### src/rtl/pipe_pkg.sv
// Shared constants for the pipeline-stage registers: stage modes, payload widths, reset values.
package pipe_pkg;

    localparam int unsigned PIPE_MODE_PASS = 0;
    localparam int unsigned PIPE_MODE_SKID = 1;

    // Payload widths of the inter-stage latches
    localparam int unsigned IFID_W  = 96;   // instr + PC + PC+4
    localparam int unsigned IDEX_W  = 160;  // PC, rs1/rs2 data, imm, ctrl
    localparam int unsigned EXMEM_W = 112;  // alu result, store data, rd, ctrl
    localparam int unsigned MEMWB_W = 72;   // writeback data, rd, ctrl

    localparam int unsigned PERF_CNT_W = 32;

    // Canonical NOP (addi x0, x0, 0), a natural reset value for instruction fields
    localparam logic [31:0] NOP_INSTR = 32'h00000013;

endpackage

### src/rtl/pipe_perf_cnt.sv
// Saturating event counter with enable; cleared only by reset.
module pipe_perf_cnt
    import pipe_pkg::*;
(
    input  logic                  clk,
    input  logic                  rst_n,
    input  logic                  en_i,
    output logic [PERF_CNT_W-1:0] cnt_o
);

    logic [PERF_CNT_W-1:0] cnt_q;
    logic [PERF_CNT_W-1:0] cnt_d;

    // Increment on enable, sticking at all-ones
    always_comb begin
        cnt_d = cnt_q;
        if (en_i && (cnt_q != {PERF_CNT_W{1'b1}})) begin
            cnt_d = cnt_q + PERF_CNT_W'(1);
        end
    end

    // Counter register
    always_ff @(posedge clk or negedge rst_n) begin
        if (!rst_n) begin
            cnt_q <= '0;
        end else begin
            cnt_q <= cnt_d;
        end
    end

    assign cnt_o = cnt_q;

endmodule

### src/rtl/pipe_stage_reg.sv
// Pipeline-stage register with valid/ready handshake, stall and flush.
// MODE 0: single entry, in_ready depends on out_ready.
// MODE 1: main + skid entry, in_ready depends only on registered state.
// Optional: define PIPE_STAGE_PERF_EN to add stall/bubble performance counters.
module pipe_stage_reg
    import pipe_pkg::*;
#(
    parameter int unsigned       DATA_W  = IFID_W,
    parameter int unsigned       MODE    = PIPE_MODE_PASS,
    parameter logic [DATA_W-1:0] RST_VAL = '0
) (
    input  logic              clk,
    input  logic              rst_n,
    input  logic              flush_i,
    input  logic              stall_i,
    input  logic              in_valid,
    output logic              in_ready,
    input  logic [DATA_W-1:0] in_data,
    output logic              out_valid,
    input  logic              out_ready,
    output logic [DATA_W-1:0] out_data,
`ifdef PIPE_STAGE_PERF_EN
    output logic [31:0]       stall_cycles,
    output logic [31:0]       bubble_cycles,
`endif
    output logic [1:0]        count
);

    logic              main_valid_q, main_valid_d;
    logic [DATA_W-1:0] main_data_q,  main_data_d;
    logic              skid_valid_q, skid_valid_d;
    logic [DATA_W-1:0] skid_data_q,  skid_data_d;
    logic [1:0]        count_q,      count_d;
    logic              in_fire;
    logic              out_fire;

    // Acceptance: skid mode keeps out_ready off the in_ready path
    always_comb begin
        if (MODE == PIPE_MODE_SKID) begin
            in_ready = !stall_i && !skid_valid_q;
        end else begin
            in_ready = !stall_i && (!main_valid_q || out_ready);
        end
    end

    assign in_fire  = in_valid && in_ready;
    assign out_fire = main_valid_q && out_ready && !stall_i;

    // Next-state: flush beats stall beats normal movement
    always_comb begin
        main_valid_d = main_valid_q;
        main_data_d  = main_data_q;
        skid_valid_d = skid_valid_q;
        skid_data_d  = skid_data_q;

        if (flush_i) begin
            main_valid_d = 1'b0;
            main_data_d  = RST_VAL;
            skid_valid_d = 1'b0;
            skid_data_d  = RST_VAL;
        end else if (stall_i) begin
            // contents frozen
        end else if (MODE == PIPE_MODE_SKID) begin
            if (out_fire) begin
                if (skid_valid_q) begin
                    main_data_d  = skid_data_q;
                    skid_valid_d = 1'b0;
                end else if (in_fire) begin
                    main_data_d = in_data;
                end else begin
                    main_valid_d = 1'b0;
                end
            end else if (in_fire) begin
                if (!main_valid_q) begin
                    main_valid_d = 1'b1;
                    main_data_d  = in_data;
                end else begin
                    skid_valid_d = 1'b1;
                    skid_data_d  = in_data;
                end
            end
        end else begin
            if (in_fire) begin
                main_valid_d = 1'b1;
                main_data_d  = in_data;
            end else if (out_fire) begin
                main_valid_d = 1'b0;
            end
        end

        count_d = 2'(main_valid_d) + 2'(skid_valid_d);
    end

    // State registers; reset empties the stage immediately
    always_ff @(posedge clk or negedge rst_n) begin
        if (!rst_n) begin
            main_valid_q <= 1'b0;
            main_data_q  <= RST_VAL;
            skid_valid_q <= 1'b0;
            skid_data_q  <= RST_VAL;
            count_q      <= 2'd0;
        end else begin
            main_valid_q <= main_valid_d;
            main_data_q  <= main_data_d;
            skid_valid_q <= skid_valid_d;
            skid_data_q  <= skid_data_d;
            count_q      <= count_d;
        end
    end

    assign out_valid = main_valid_q;
    assign out_data  = main_data_q;
    assign count     = count_q;

`ifdef PIPE_STAGE_PERF_EN
    // Held valid payload blocked by a stall
    pipe_perf_cnt u_stall_cnt (
        .clk   (clk),
        .rst_n (rst_n),
        .en_i  (stall_i && main_valid_q),
        .cnt_o (stall_cycles)
    );

    // Downstream ready but nothing to deliver
    pipe_perf_cnt u_bubble_cnt (
        .clk   (clk),
        .rst_n (rst_n),
        .en_i  (!main_valid_q && out_ready && !stall_i),
        .cnt_o (bubble_cycles)
    );
`endif

endmodule

### config.mk
export PLATFORM = asap7
export DESIGN_NAME = pipe_stage_reg
export DESIGN_NICKNAME = d
export VERILOG_FILES = /design/src/rtl/pipe_pkg.sv /design/src/rtl/pipe_perf_cnt.sv /design/src/rtl/pipe_stage_reg.sv
export SDC_FILE = /design/constraint.sdc
export NUM_CORES = 1
export LEC_CHECK = 0
export ABC_CLOCK_PERIOD_IN_PS = 200
export BUFFER_PORTS_ARGS = -buffer_cell BUFx2_ASAP7_75t_R
export CAP_MARGIN = 20
export CORE_MARGIN = 1.2
export CORE_UTILIZATION = 52
export CORNER = BC
export DETAILED_ROUTE_END_ITERATION = 7
export PLACE_DENSITY = 0.84
export SLEW_MARGIN = 20
export SYNTH_ARGS = -nofsm -noshare
export SYNTH_HDL_FRONTEND = slang
export SYNTH_HIERARCHICAL = 1
export SYNTH_MINIMUM_KEEP_SIZE = 0
export SYNTH_SLANG_ARGS = --single-unit
### constraint.sdc
# times in ps, capacitances in fF
create_clock -name clk -period 200 [get_ports clk]
set_input_delay 30 -clock clk [delete_from_list [all_inputs] [get_ports clk]]
set_output_delay 30 -clock clk [all_outputs]
set_load 10 [all_outputs]
# == Word-level counts from Yosys, hierarchy flattened ==
# Cells that the tools add are included.
# classes
n_reduce_logical,9
n_addsub,1
n_eq_ne,1
n_mux,8
# op_table
op,n
2-to-1 mux 96 bit,3
2-to-1 mux 1 bit,5
logical AND 1 bit,4
adder 1 x 1 -> 2 bit,1
logical NOT 1 bit,2
inequality test 2 bit (second input constant),1
AND reduction 2 bit,1
nonzero test 2 bit,1
logical OR 1 bit,1
# word_totals
wordCells,23
ff_bits,100
inputBits,102

# == Depth between registers and ports, before layout ==
# Gate-level depths: netlist of run 1.
# depth
ltp_word,8
depth_mapped,7

# == Least setup slack after synthesis of run 1 ==
# No wires, ideal clock.
# synth_path
path_kind,reg2reg
startpoint,"reg main_valid_q, in the netlist out_valid"
endpoint,"reg main_data_q[40], in the netlist out_data[40]"
synth_period_minus_slack_ps,160.9
arrival_time_ps,155.7
stages_incl_launch_ff,6
t_required_ps,194.8
n_path_buf,2
path_slack_ps,39.1
path_cell_list,DFFASRHQNx1 NOR2x1 OR3x1 BUFx3 BUFx2 AO21x2
# synth_between
elab_chain_len,6
# synth_rtl
element,line,rtl
start: declaration,pipe_stage_reg.sv:29,"logic main_valid_q, main_valid_d;"
start signal: assignment,pipe_stage_reg.sv:103,main_valid_q <= main_valid_d;
logical NOT 1 bit,pipe_stage_reg.sv:42,in_ready = !stall_i && (!main_valid_q || out_ready);
logical OR 1 bit,pipe_stage_reg.sv:42,
logical AND 1 bit,pipe_stage_reg.sv:42,
logical AND 1 bit,pipe_stage_reg.sv:46,assign in_fire = in_valid && in_ready;
nonzero test 2 bit (no source line),--,
AND reduction 2 bit (no source line),--,
end signal: assignment,pipe_stage_reg.sv:104,main_data_q <= main_data_d;
end: declaration,pipe_stage_reg.sv:30,"logic [DATA_W-1:0] main_data_q, main_data_d;"
# No other way between the ends.
# A chain may end at the register's enable or synchronous reset.

# == Worst setup path in the final report of run 1 ==
# layout_path
startpoint,"reg main_valid_q, in the netlist out_valid"
endpoint,out in_ready
# layout_between
elab_chain_len,3
# layout_rtl
element,line,rtl
logical NOT 1 bit,pipe_stage_reg.sv:42,
logical OR 1 bit,pipe_stage_reg.sv:42,
logical AND 1 bit,pipe_stage_reg.sv:42,
end: declaration,pipe_stage_reg.sv:17,"output logic in_ready,"
# No other way between the ends.

==> flow_metrics.py, run 1 <==
metrics = {
    "setup_path": {
        "cp_data_required_time_ps": 170,
        "crit_path_max_fanout": 4,
        "setup.worst_path.class": "reg -> out",
        "critPathCaptureType": "output pin",
        "cp_slowest_stage_delay_ps": 52,
        "worstPathArrival_ps": 154,
        "regToRegStartpoint": "out_valid",
        "crit_chain": "NOR2x1, NOR2x1, BUFx2",
        "cp.buffers_inverters": 1,
        "crit_cells": 3,
        "r2r.worst_path.cells": 4,
        "slowest_stage": "DFFASRHQNx1",
        "crit_family": "flip-flops",
        "start_kind": "register",
        "ff2ff_setup_slack_ps": 18,
        "crit_top_cell": "NOR2x1",
        "regToRegEndpoint": "out_data[20]",
    },
    "yosys": {
        "synth.most_common_cell": "INVx1",
        "yosysSeqAreaShare_pct": 51.76,
        "synthTopCellsByCount": "INVx1 (101), DFFASRHQNx1 (100), NOR2x1 (96)",
        "synth_compound_area_share_pct": 12.88,
        "yosys.area_share.simple_pct": 23.43,
        "yosysUniqueCellTypes": 19,
        "synthArstFlopShare_pct": 100.0,
        "avgSynthCellArea_um2": 0.1351,
        "yosysTopAreaCellShare_pct": 51.76,
        "syn_area_um2": 73.24,
        "yosysTopAreaCell": "DFFASRHQNx1",
        "ys_top_cells_by_area": "DFFASRHQNx1 (52%), NOR2x1 (11%), AND3x1 (11%)",
        "yosysWarningCount": 32,
        "synth_xor_area_share_pct": 0,
        "yosys.area_share.adder_pct": 0,
        "syn_inst": 542,
        "synth-seq-cells": 100,
        "synth_comb_area_leader": "simple AND/OR/NAND/NOR gates",
        "synthFlopType": "DFFASRHQNx1",
    },
    "floorplanning": {
        "die-area_um2": 203.5,
        "coreArea_um2": 136.7,
        "start_util_pct": 53.58,
        "die_w_um": 14.27,
        "io_pins": 202,
        "num_rows": 43,
        "die_y_um": 14.27,
    },
    "final_layout": {
        "final_util_pct": 72.65,
        "drive_above_1_share_pct": 38.71,
        "layout.nets": 996,
        "fin_area_um2": 99.29,
        "area_growth_pct": 35.58,
        "diodes": 0,
    },
    "clock_tree": {
        "cts_buffers": 9,
        "htree_levels": 3,
        "clk_pin_slew_ps": 22,
        "ctsRootBufferMaster": "BUFx4",
        "cts.sinks": 100,
        "cts_buffer_depth": 2,
        "cts_tree": "done",
        "clk_latency_ps": 47,
    },
    "routing": {
        "wl_m2_um": 563,
        "ant_nets": 0,
        "postRouteWirelength_mm": 1.785,
        "drt_pass1_iterations": 4,
        "wl_m3_um": 875,
        "wl_per_cell_um": 1.812,
        "m4_length_um": 207,
        "vias": 6103,
        "drt_iter0_drc": 164,
        "drc_errors": 0,
        "vias_per_cell": 6.196,
    },
    "hold_path": {
        "hold_end": "out_data[62]",
        "hold_path.class": "in -> reg",
        "hold_path_startpoint": "in_data[62]",
        "hold_depth": 3,
    },
    "placement": {
        "numPortBuffers": 201,
        "pre_cts_slack_ps": 26.92,
        "place_congestion": 0.5863,
        "placed_area_um2": 92.73,
        "dpl.hpwl_mm": 1.296,
    },
    "grt": {
        "grt_max_degree": 42,
        "overflow": 0,
        "grtUsageTotal_pct": 10.40,
        "grt_pass1_wl_mm": 2.814,
        "grt_pass1_vias": 5733,
    },
    "timing": {
        "fin_ws_ps": 16.43,
        "setup-tns-final_ps": 0,
        "rsz0062_at_grt": "no",
        "fin_skew_ps": 2.054,
        "period_needed_ps": 183.6,
        "fmax_mhz": 5447,
        "setup_viol": 0,
        "period_share_pct": 91.79,
        "tightest_slew_ps": 78.02,
        "finalMaxSlewViolations": 0,
        "slew-limit-headroom_pct": 75.62,
        "hold_viol": 0,
    },
    "power": {
        "ir_drop_mv": 6.792,
        "power_uw": 1434,
        "p_leak_uw": 0.04729,
        "powerDensity_nw_per_um2": 14440,
    },
    "status": {
        "status": "finished, final reports clean",
    },
    "job": {
        "max_cap_violations": 0,
    },
}
## layout make-up
type | count | area [um^2]
Sequential cell | 100 | 37.91
Timing Repair Buffer | 284 | 21.61
Inverter | 103 | 4.534
Clock buffer | 13 | 1.531
Tap cell | 86 | 2.508
Tie cell | 100 | 4.374
Multi-Input combinational cell | 296 | 26.61
Clock inverter | 3 | 0.2187
Fill cell | 645 | 37.38
## worst register-to-register path, stage delays in order (launching register included)
cell         delay (ps)
DFFASRHQNx1          52
NOR2x1               17
OR3x2                46
BUFx6f               36
AO21x1               28
## flip-flops by register name, summed over array words and instances (netlist names)
register,flops
count,2
out_valid,1
skid_valid_q,1
out_data,96
## logic make-up (layout without fill, tap and decap cells)
| family | count (synthesis) | after routing |
|---|---|---|
| other cells | 1 | 100 |
| compound gates | 100 | 100 |
| simple gates | 196 | 196 |
| flops | 100 | 100 |
| buf+inv | 145 | 403 |
## stage by stage
| stage | cells | hold WS (ps) |
|---|---|---|
| after global placement | 903 | 39.67 |
| after detailed placement | 903 | 39.33 |
| after CTS | 949 | 0.08072 |
| final | 985 | 1.666 |
| after global routing | 985 | 0.09080 |
| after floorplan | 641 | 13.10 |
## layout by cell type, fill, tap and decap left out
master and count:
BUFx2 268, INVx1 101, DFFASRHQNx1 100, TIEHIx1 100
NOR2x1 96, AND3x1 93, AO21x1 58, AO21x2 37
BUFx6f 11, BUFx4 9, BUFx3 7, OA211x2 4
OR2x2 3, INVx3 3, INVx2 2, BUFx12 2
NAND2x1 1, AOI21x1 1, AND2x2 1, AND4x1 1
OR3x2 1
## per-layer routing
| metal | part of all wire, % | track usage (%) | vias up |
|---|---|---|---|
| M1 | - | - | 2287 |
| M2 | 32 | 22.17 | 3155 |
| M3 | 49 | 20.60 | 530 |
| M4 | 12 | 2.779 | 131 |
| M5 | 7.7 | 5.681 | 0 |
| M6 | 0 | 0 | 0 |
| M7 | 0 | 0 | - |
## worst max path at each step
stage | startpoint | end
after floorplan | out_valid | out_data[40]
after global placement | out_valid | out_data[21]
after detailed placement | out_valid | out_data[20]
after CTS | out_valid | in_ready
after global routing | out_valid | in_ready
final | out_valid | in_ready
## where the power goes
part | switching (uW) | internal, uW
Clock | 244 | 196
Sequential | 29.4 | 509
Combinational | 294 | 162
Total | 567 | 867
## what timing repair did
item | 4_1_cts | 5_1_grt
hold buffers | 30 | 36
hold endpoints to repair | 44 | 36
setup buffers | 0 | 0
resized for setup | 0 | 0
Power figures use the tool's default switching activity.
==> run 2: changes to the inputs <==
Settings changed: PLACE_DENSITY 0.84 to 0.93.
==> run 2 against run 1 <==
- total power is 2.2% higher
- clock power increased by 3%
- critical path depth is 1 higher
- count of clock-buffer cells in the layout is 3 lower
- maximum frequency is 7.5% lower
- highest routed layer unchanged
==> flow_metrics.py, run 2 (same netlist as run 1, synthesis figures left out) <==
metrics = {
    "floorplanning": {
        "num_rows": 43,
        "start_util_pct": 53.58,
        "io_pins": 202,
        "coreArea_um2": 136.7,
        "die_y_um": 14.27,
        "die_w_um": 14.27,
        "die-area_um2": 203.5,
    },
    "clock_tree": {
        "htree_levels": 3,
        "ctsRootBufferMaster": "BUFx4",
        "cts_tree": "done",
        "cts_buffers": 9,
        "clk_pin_slew_ps": 27,
        "cts_buffer_depth": 2,
        "cts-hold-fix-buffers": 81,
        "cts.sinks": 100,
        "cts_setup_buffers": 0,
        "post_cts_resized": 0,
        "clk_latency_ps": 52,
    },
    "grt": {
        "overflow": 0,
        "grtUsageTotal_pct": 11.08,
        "grt_pass1_wl_mm": 2.969,
        "grt_max_degree": 57,
        "grt_pass1_vias": 5954,
    },
    "final_layout": {
        "multi_input_area_um2": 26.61,
        "layout.nets": 1025,
        "final_cell_mix": "BUFx2 (297), INVx1 (101), DFFASRHQNx1 (100), TIEHIx1 (100), NOR2x1 (96)",
        "largest_reg_flops": 96,
        "final_util_pct": 74.74,
        "fillCellCount": 588,
        "diodes": 0,
        "drive_above_1_share_pct": 40.63,
        "area_growth_pct": 39.48,
        "layout_commonest_cell": "BUFx2",
        "ff_latch_area_um2": 37.91,
        "fin_area_um2": 102.1,
    },
    "timing": {
        "setup_viol": 0,
        "rsz0062_at_grt": "no",
        "period_needed_ps": 198.5,
        "fmax_mhz": 5037,
        "fin_skew_ps": 5.680,
        "hold_slack_ps": 2.710,
        "finalMaxSlewViolations": 0,
        "slew-limit-headroom_pct": 70.72,
        "fin_ws_ps": 1.472,
        "setup-tns-final_ps": 0,
        "tightest_slew_ps": 93.69,
        "hold_viol": 0,
        "period_share_pct": 99.26,
    },
    "hold_path": {
        "hold_path_startpoint": "in_data[60]",
        "hold_path.class": "in -> reg",
    },
    "setup_path": {
        "crit_start": "out_valid",
        "regToRegStartpoint": "out_valid",
        "setup.worst_path.class": "reg -> reg",
        "start_kind": "register",
        "ff2ff_setup_slack_ps": 1,
        "r2r.worst_path.cells": 4,
        "cp_data_required_time_ps": 245,
        "regToRegEndpoint": "out_data[9]",
        "crit_path_max_fanout": 32,
        "cp-endpoint": "out_data[9]",
        "critPathCaptureType": "register",
        "worstPathArrival_ps": 244,
    },
    "routing": {
        "ant_nets": 0,
        "postRouteWirelength_mm": 1.925,
        "vias_per_cell": 6.370,
        "drt_iter0_drc": 203,
        "wl_per_cell_um": 1.898,
        "drt_pass1_iterations": 4,
        "drc_errors": 0,
        "vias": 6459,
    },
    "placement": {
        "placed_area_um2": 92.67,
        "dpl.hpwl_mm": 1.267,
        "pre_cts_slack_ps": 26.37,
        "place_congestion": 0.5553,
        "numPortBuffers": 201,
    },
    "job": {
        "max_cap_violations": 0,
    },
    "power": {
        "ir_drop_mv": 8.431,
        "p_leak_uw": 0.04864,
        "powerDensity_nw_per_um2": 14340,
    },
    "status": {
        "status": "finished, final reports clean",
    },
}
## run 2: cell types whose count changed in the layout (fill, tap and decap cells not counted)
cell / before / now
BUFx6f: 11 / 13
INVx5: 0 / 1
CKINVDCx6p67: 0 / 1
INVx4: 0 / 1
BUFx3: 7 / 3
BUFx12: 2 / 1
BUFx2: 268 / 297
INVx3: 3 / 1
CKINVDCx5p33: 0 / 2
## run 2: area by class of cell
| type | instances | area share [%] |
|---|---|---|
| well taps | 86 | 2.455 |
| multi-input cells | 296 | 26.05 |
| flip-flops and latches | 100 | 37.11 |
| tie cells | 100 | 4.282 |
| clock buffers | 10 | 1.128 |
| clock inverters | 6 | 1.228 |
| inverters | 103 | 4.439 |
| repair buffers | 313 | 23.31 |
## run 2: how the worst min path moves through the flow
| stage | cells after the start | endpoint |
|---|---|---|
| after global routing | 3 | out_data[60] |
| after floorplan | 0 | count[0] |
| final | 3 | out_data[60] |
| after detailed placement | 1 | skid_valid_q |
| after CTS | 3 | out_data[62] |
| after global placement | 1 | skid_valid_q |
## run 2: where the power goes
group	internal, uW	switching, uW	total, uW
registers	509	30.0	539
logic	172	301	473
clock network	169	285	453
## run 2: per-stage QoR
stage / total power, uW / cells
2_1_floorplan: 864.5 / 641
3_3_place_gp: 974.5 / 901
6_report: 1465 / 1014
5_1_grt: 1503 / 1014
4_1_cts: 1451 / 998
3_5_place_dp: 977.8 / 901
## run 2: critical path, cell delays in order, from the launching register on
cell and delay [ps]:
DFFASRHQNx1 54, NOR2x1 18, OR3x2 45, BUFx6f 26, AO21x1 27
## run 2: metal layers
metal / share of wire (%) / up-vias / wire length [um] / GRT usage, %
M7: 0 / - / 0 / 0
M4: 12 / 133 / 237 / 3.255
M2: 31 / 3344 / 588 / 23.10
M3: 51 / 637 / 987 / 23.13
M1: - / 2345 / - / -
M5: 5.8 / 0 / 112 / 4.708
M6: 0 / 0 / 0 / 0
==> run 3: changes to the inputs <==
Settings changed: CORE_MARGIN 1.2 to unset, SKIP_CTS_REPAIR_TIMING set to 1.
==> run 3 against run 2 <==
- clock power rose by 13%
- clock skew decreased by 3.2 ps
- total power increased by 3.2%
- die area fell by 5.5%
- maximum frequency rose by 8.3%
==> flow_metrics.py, run 3 (same netlist as run 1, synthesis figures left out) <==
metrics = {
    "status": {
        "status": "finished, final reports clean",
    },
    "placement": {
        "numPortBuffers": 201,
        "dpl.hpwl_mm": 1.238,
        "dp.cells": 901,
        "place_congestion": 0.5626,
    },
    "timing": {
        "hold_slack_ps": 1.598,
        "period_needed_ps": 183.3,
        "rsz0062_at_grt": "no",
        "hold_viol": 0,
        "fmax_mhz": 5456,
        "period_share_pct": 91.64,
        "slew-limit-headroom_pct": 47.99,
        "setup-tns-final_ps": 0,
        "tightest_slew_ps": 166.4,
        "setup_viol": 0,
        "fin_skew_ps": 2.457,
        "finalMaxSlewViolations": 0,
    },
    "routing": {
        "ant_nets": 0,
        "wl_per_cell_um": 1.860,
        "vias": 6237,
        "postRouteWirelength_mm": 1.854,
        "drt_pass1_iterations": 4,
        "vias_per_cell": 6.256,
        "drc_errors": 0,
        "drt_iter0_drc": 113,
    },
    "hold_path": {
        "hold_path.class": "in -> reg",
        "hold_depth": 3,
        "hold_end": "out_data[44]",
        "hold_path_startpoint": "in_data[44]",
    },
    "grt": {
        "grt_pass1_vias": 5392,
        "grtUsageTotal_pct": 10.55,
        "grt_max_degree": 58,
        "grt_pass1_wl_mm": 2.616,
        "overflow": 0,
    },
    "power": {
        "pwr-share-comb_pct": 30.6,
        "p_seq_share_pct": 35.6,
        "p_sw_uw": 574.0,
        "clkPwrFrac_pct": 33.7,
        "p_int_uw": 938.5,
        "powerDensity_nw_per_um2": 15050,
        "ir_drop_mv": 6.702,
        "swShare_pct": 37.95,
        "p_leak_uw": 0.04809,
    },
    "floorplanning": {
        "die_w_um": 13.87,
        "io_pins": 202,
        "start_util_pct": 53.34,
        "coreArea_um2": 137.3,
        "die-area_um2": 192.3,
        "num_rows": 43,
        "die_y_um": 13.87,
    },
    "clock_tree": {
        "cts_buffers": 9,
        "ctsRootBufferMaster": "BUFx4",
        "cts.sinks": 100,
        "clk_latency_ps": 48,
        "cts_buffer_depth": 2,
        "cts_tree": "done",
        "clk_pin_slew_ps": 22,
        "htree_levels": 3,
    },
    "job": {
        "max_cap_violations": 0,
    },
    "final_layout": {
        "diodes": 0,
        "stdcell_count": 997,
        "drive_above_1_share_pct": 39.52,
        "layout_commonest_cell": "BUFx2",
        "largest_reg_flops": 96,
        "final_cell_mix": "BUFx2 (281), INVx1 (101), DFFASRHQNx1 (100), TIEHIx1 (100), NOR2x1 (96)",
        "layout.nets": 1008,
        "area_growth_pct": 37.19,
        "final_util_pct": 73.18,
    },
    "setup_path": {
        "regToRegEndpoint": "out_data[16]",
        "regToRegStartpoint": "out_valid",
        "setup.worst_path.class": "reg -> out",
        "r2r.worst_path.cells": 4,
        "ff2ff_setup_slack_ps": 18,
        "start_kind": "register",
        "worstPathArrival_ps": 153,
        "cp_data_required_time_ps": 170,
        "critPathCaptureType": "output pin",
        "crit_path_max_fanout": 4,
    },
}
-- run 3: cell types whose count changed in the layout (fill, tap and decap cells not counted), sizes merged --
cell / before / now
BUF: 323 / 311
CKINVDC: 3 / 0
INV: 106 / 104
-- run 3: through the flow --
step	worst slack, ps	power (uW)	instance area [um^2]
floorplan	39.06	864.5	77.57
global placement	38.28	973.7	92.50
detailed placement	36.38	976.4	92.50
CTS	15.28	1475	94.64
global route	9.542	1555	100.5
finish	16.72	1513	100.5
-- run 3: critical path: stages, from the launching register on --
cell and delay [ps]:
DFFASRHQNx1 52, NOR2x1 16, NOR2x1 9, BUFx2 27
-- run 3: worst max-delay path by stage --
stage / start / to / slack, ps / depth (start not counted)
finish: out_valid / in_ready / 17 / 3
detailed placement: out_valid / out_data[68] / 36 / 4
CTS: out_valid / in_ready / 15 / 3
global route: out_valid / in_ready / 10 / 3
floorplan: out_valid / out_data[40] / 39 / 5
global placement: out_valid / out_data[66] / 38 / 4
-- run 3: layout make-up --
cell class	instances	area, um^2
Tie cell	100	4.374
Multi-Input combinational cell	296	26.61
Sequential cell	100	37.91
Tap cell	86	2.508
Timing Repair Buffer	296	22.39
Fill cell	634	36.83
Clock buffer	15	2.041
Clock inverter	1	0.1021
Inverter	103	4.534
-- run 3: routing by layer --
layer | wire length, um | track usage (%) | up-vias
M6 | 0 | 0 | 0
M2 | 564 | 23.40 | 3202
M1 | - | - | 2311
M3 | 919 | 19.99 | 586
M5 | 120 | 4.859 | 0
M7 | 0 | 0 | -
M4 | 250 | 4.206 | 138
-- run 3: power by group through the flow --
stage	registers, uW	clock network [uW]	logic [uW]
after floorplan	549	0	315
after global placement	553	0	421
after detailed placement	553	0	424
after CTS	538	512	424
after global routing	541	536	478
final	539	510	464
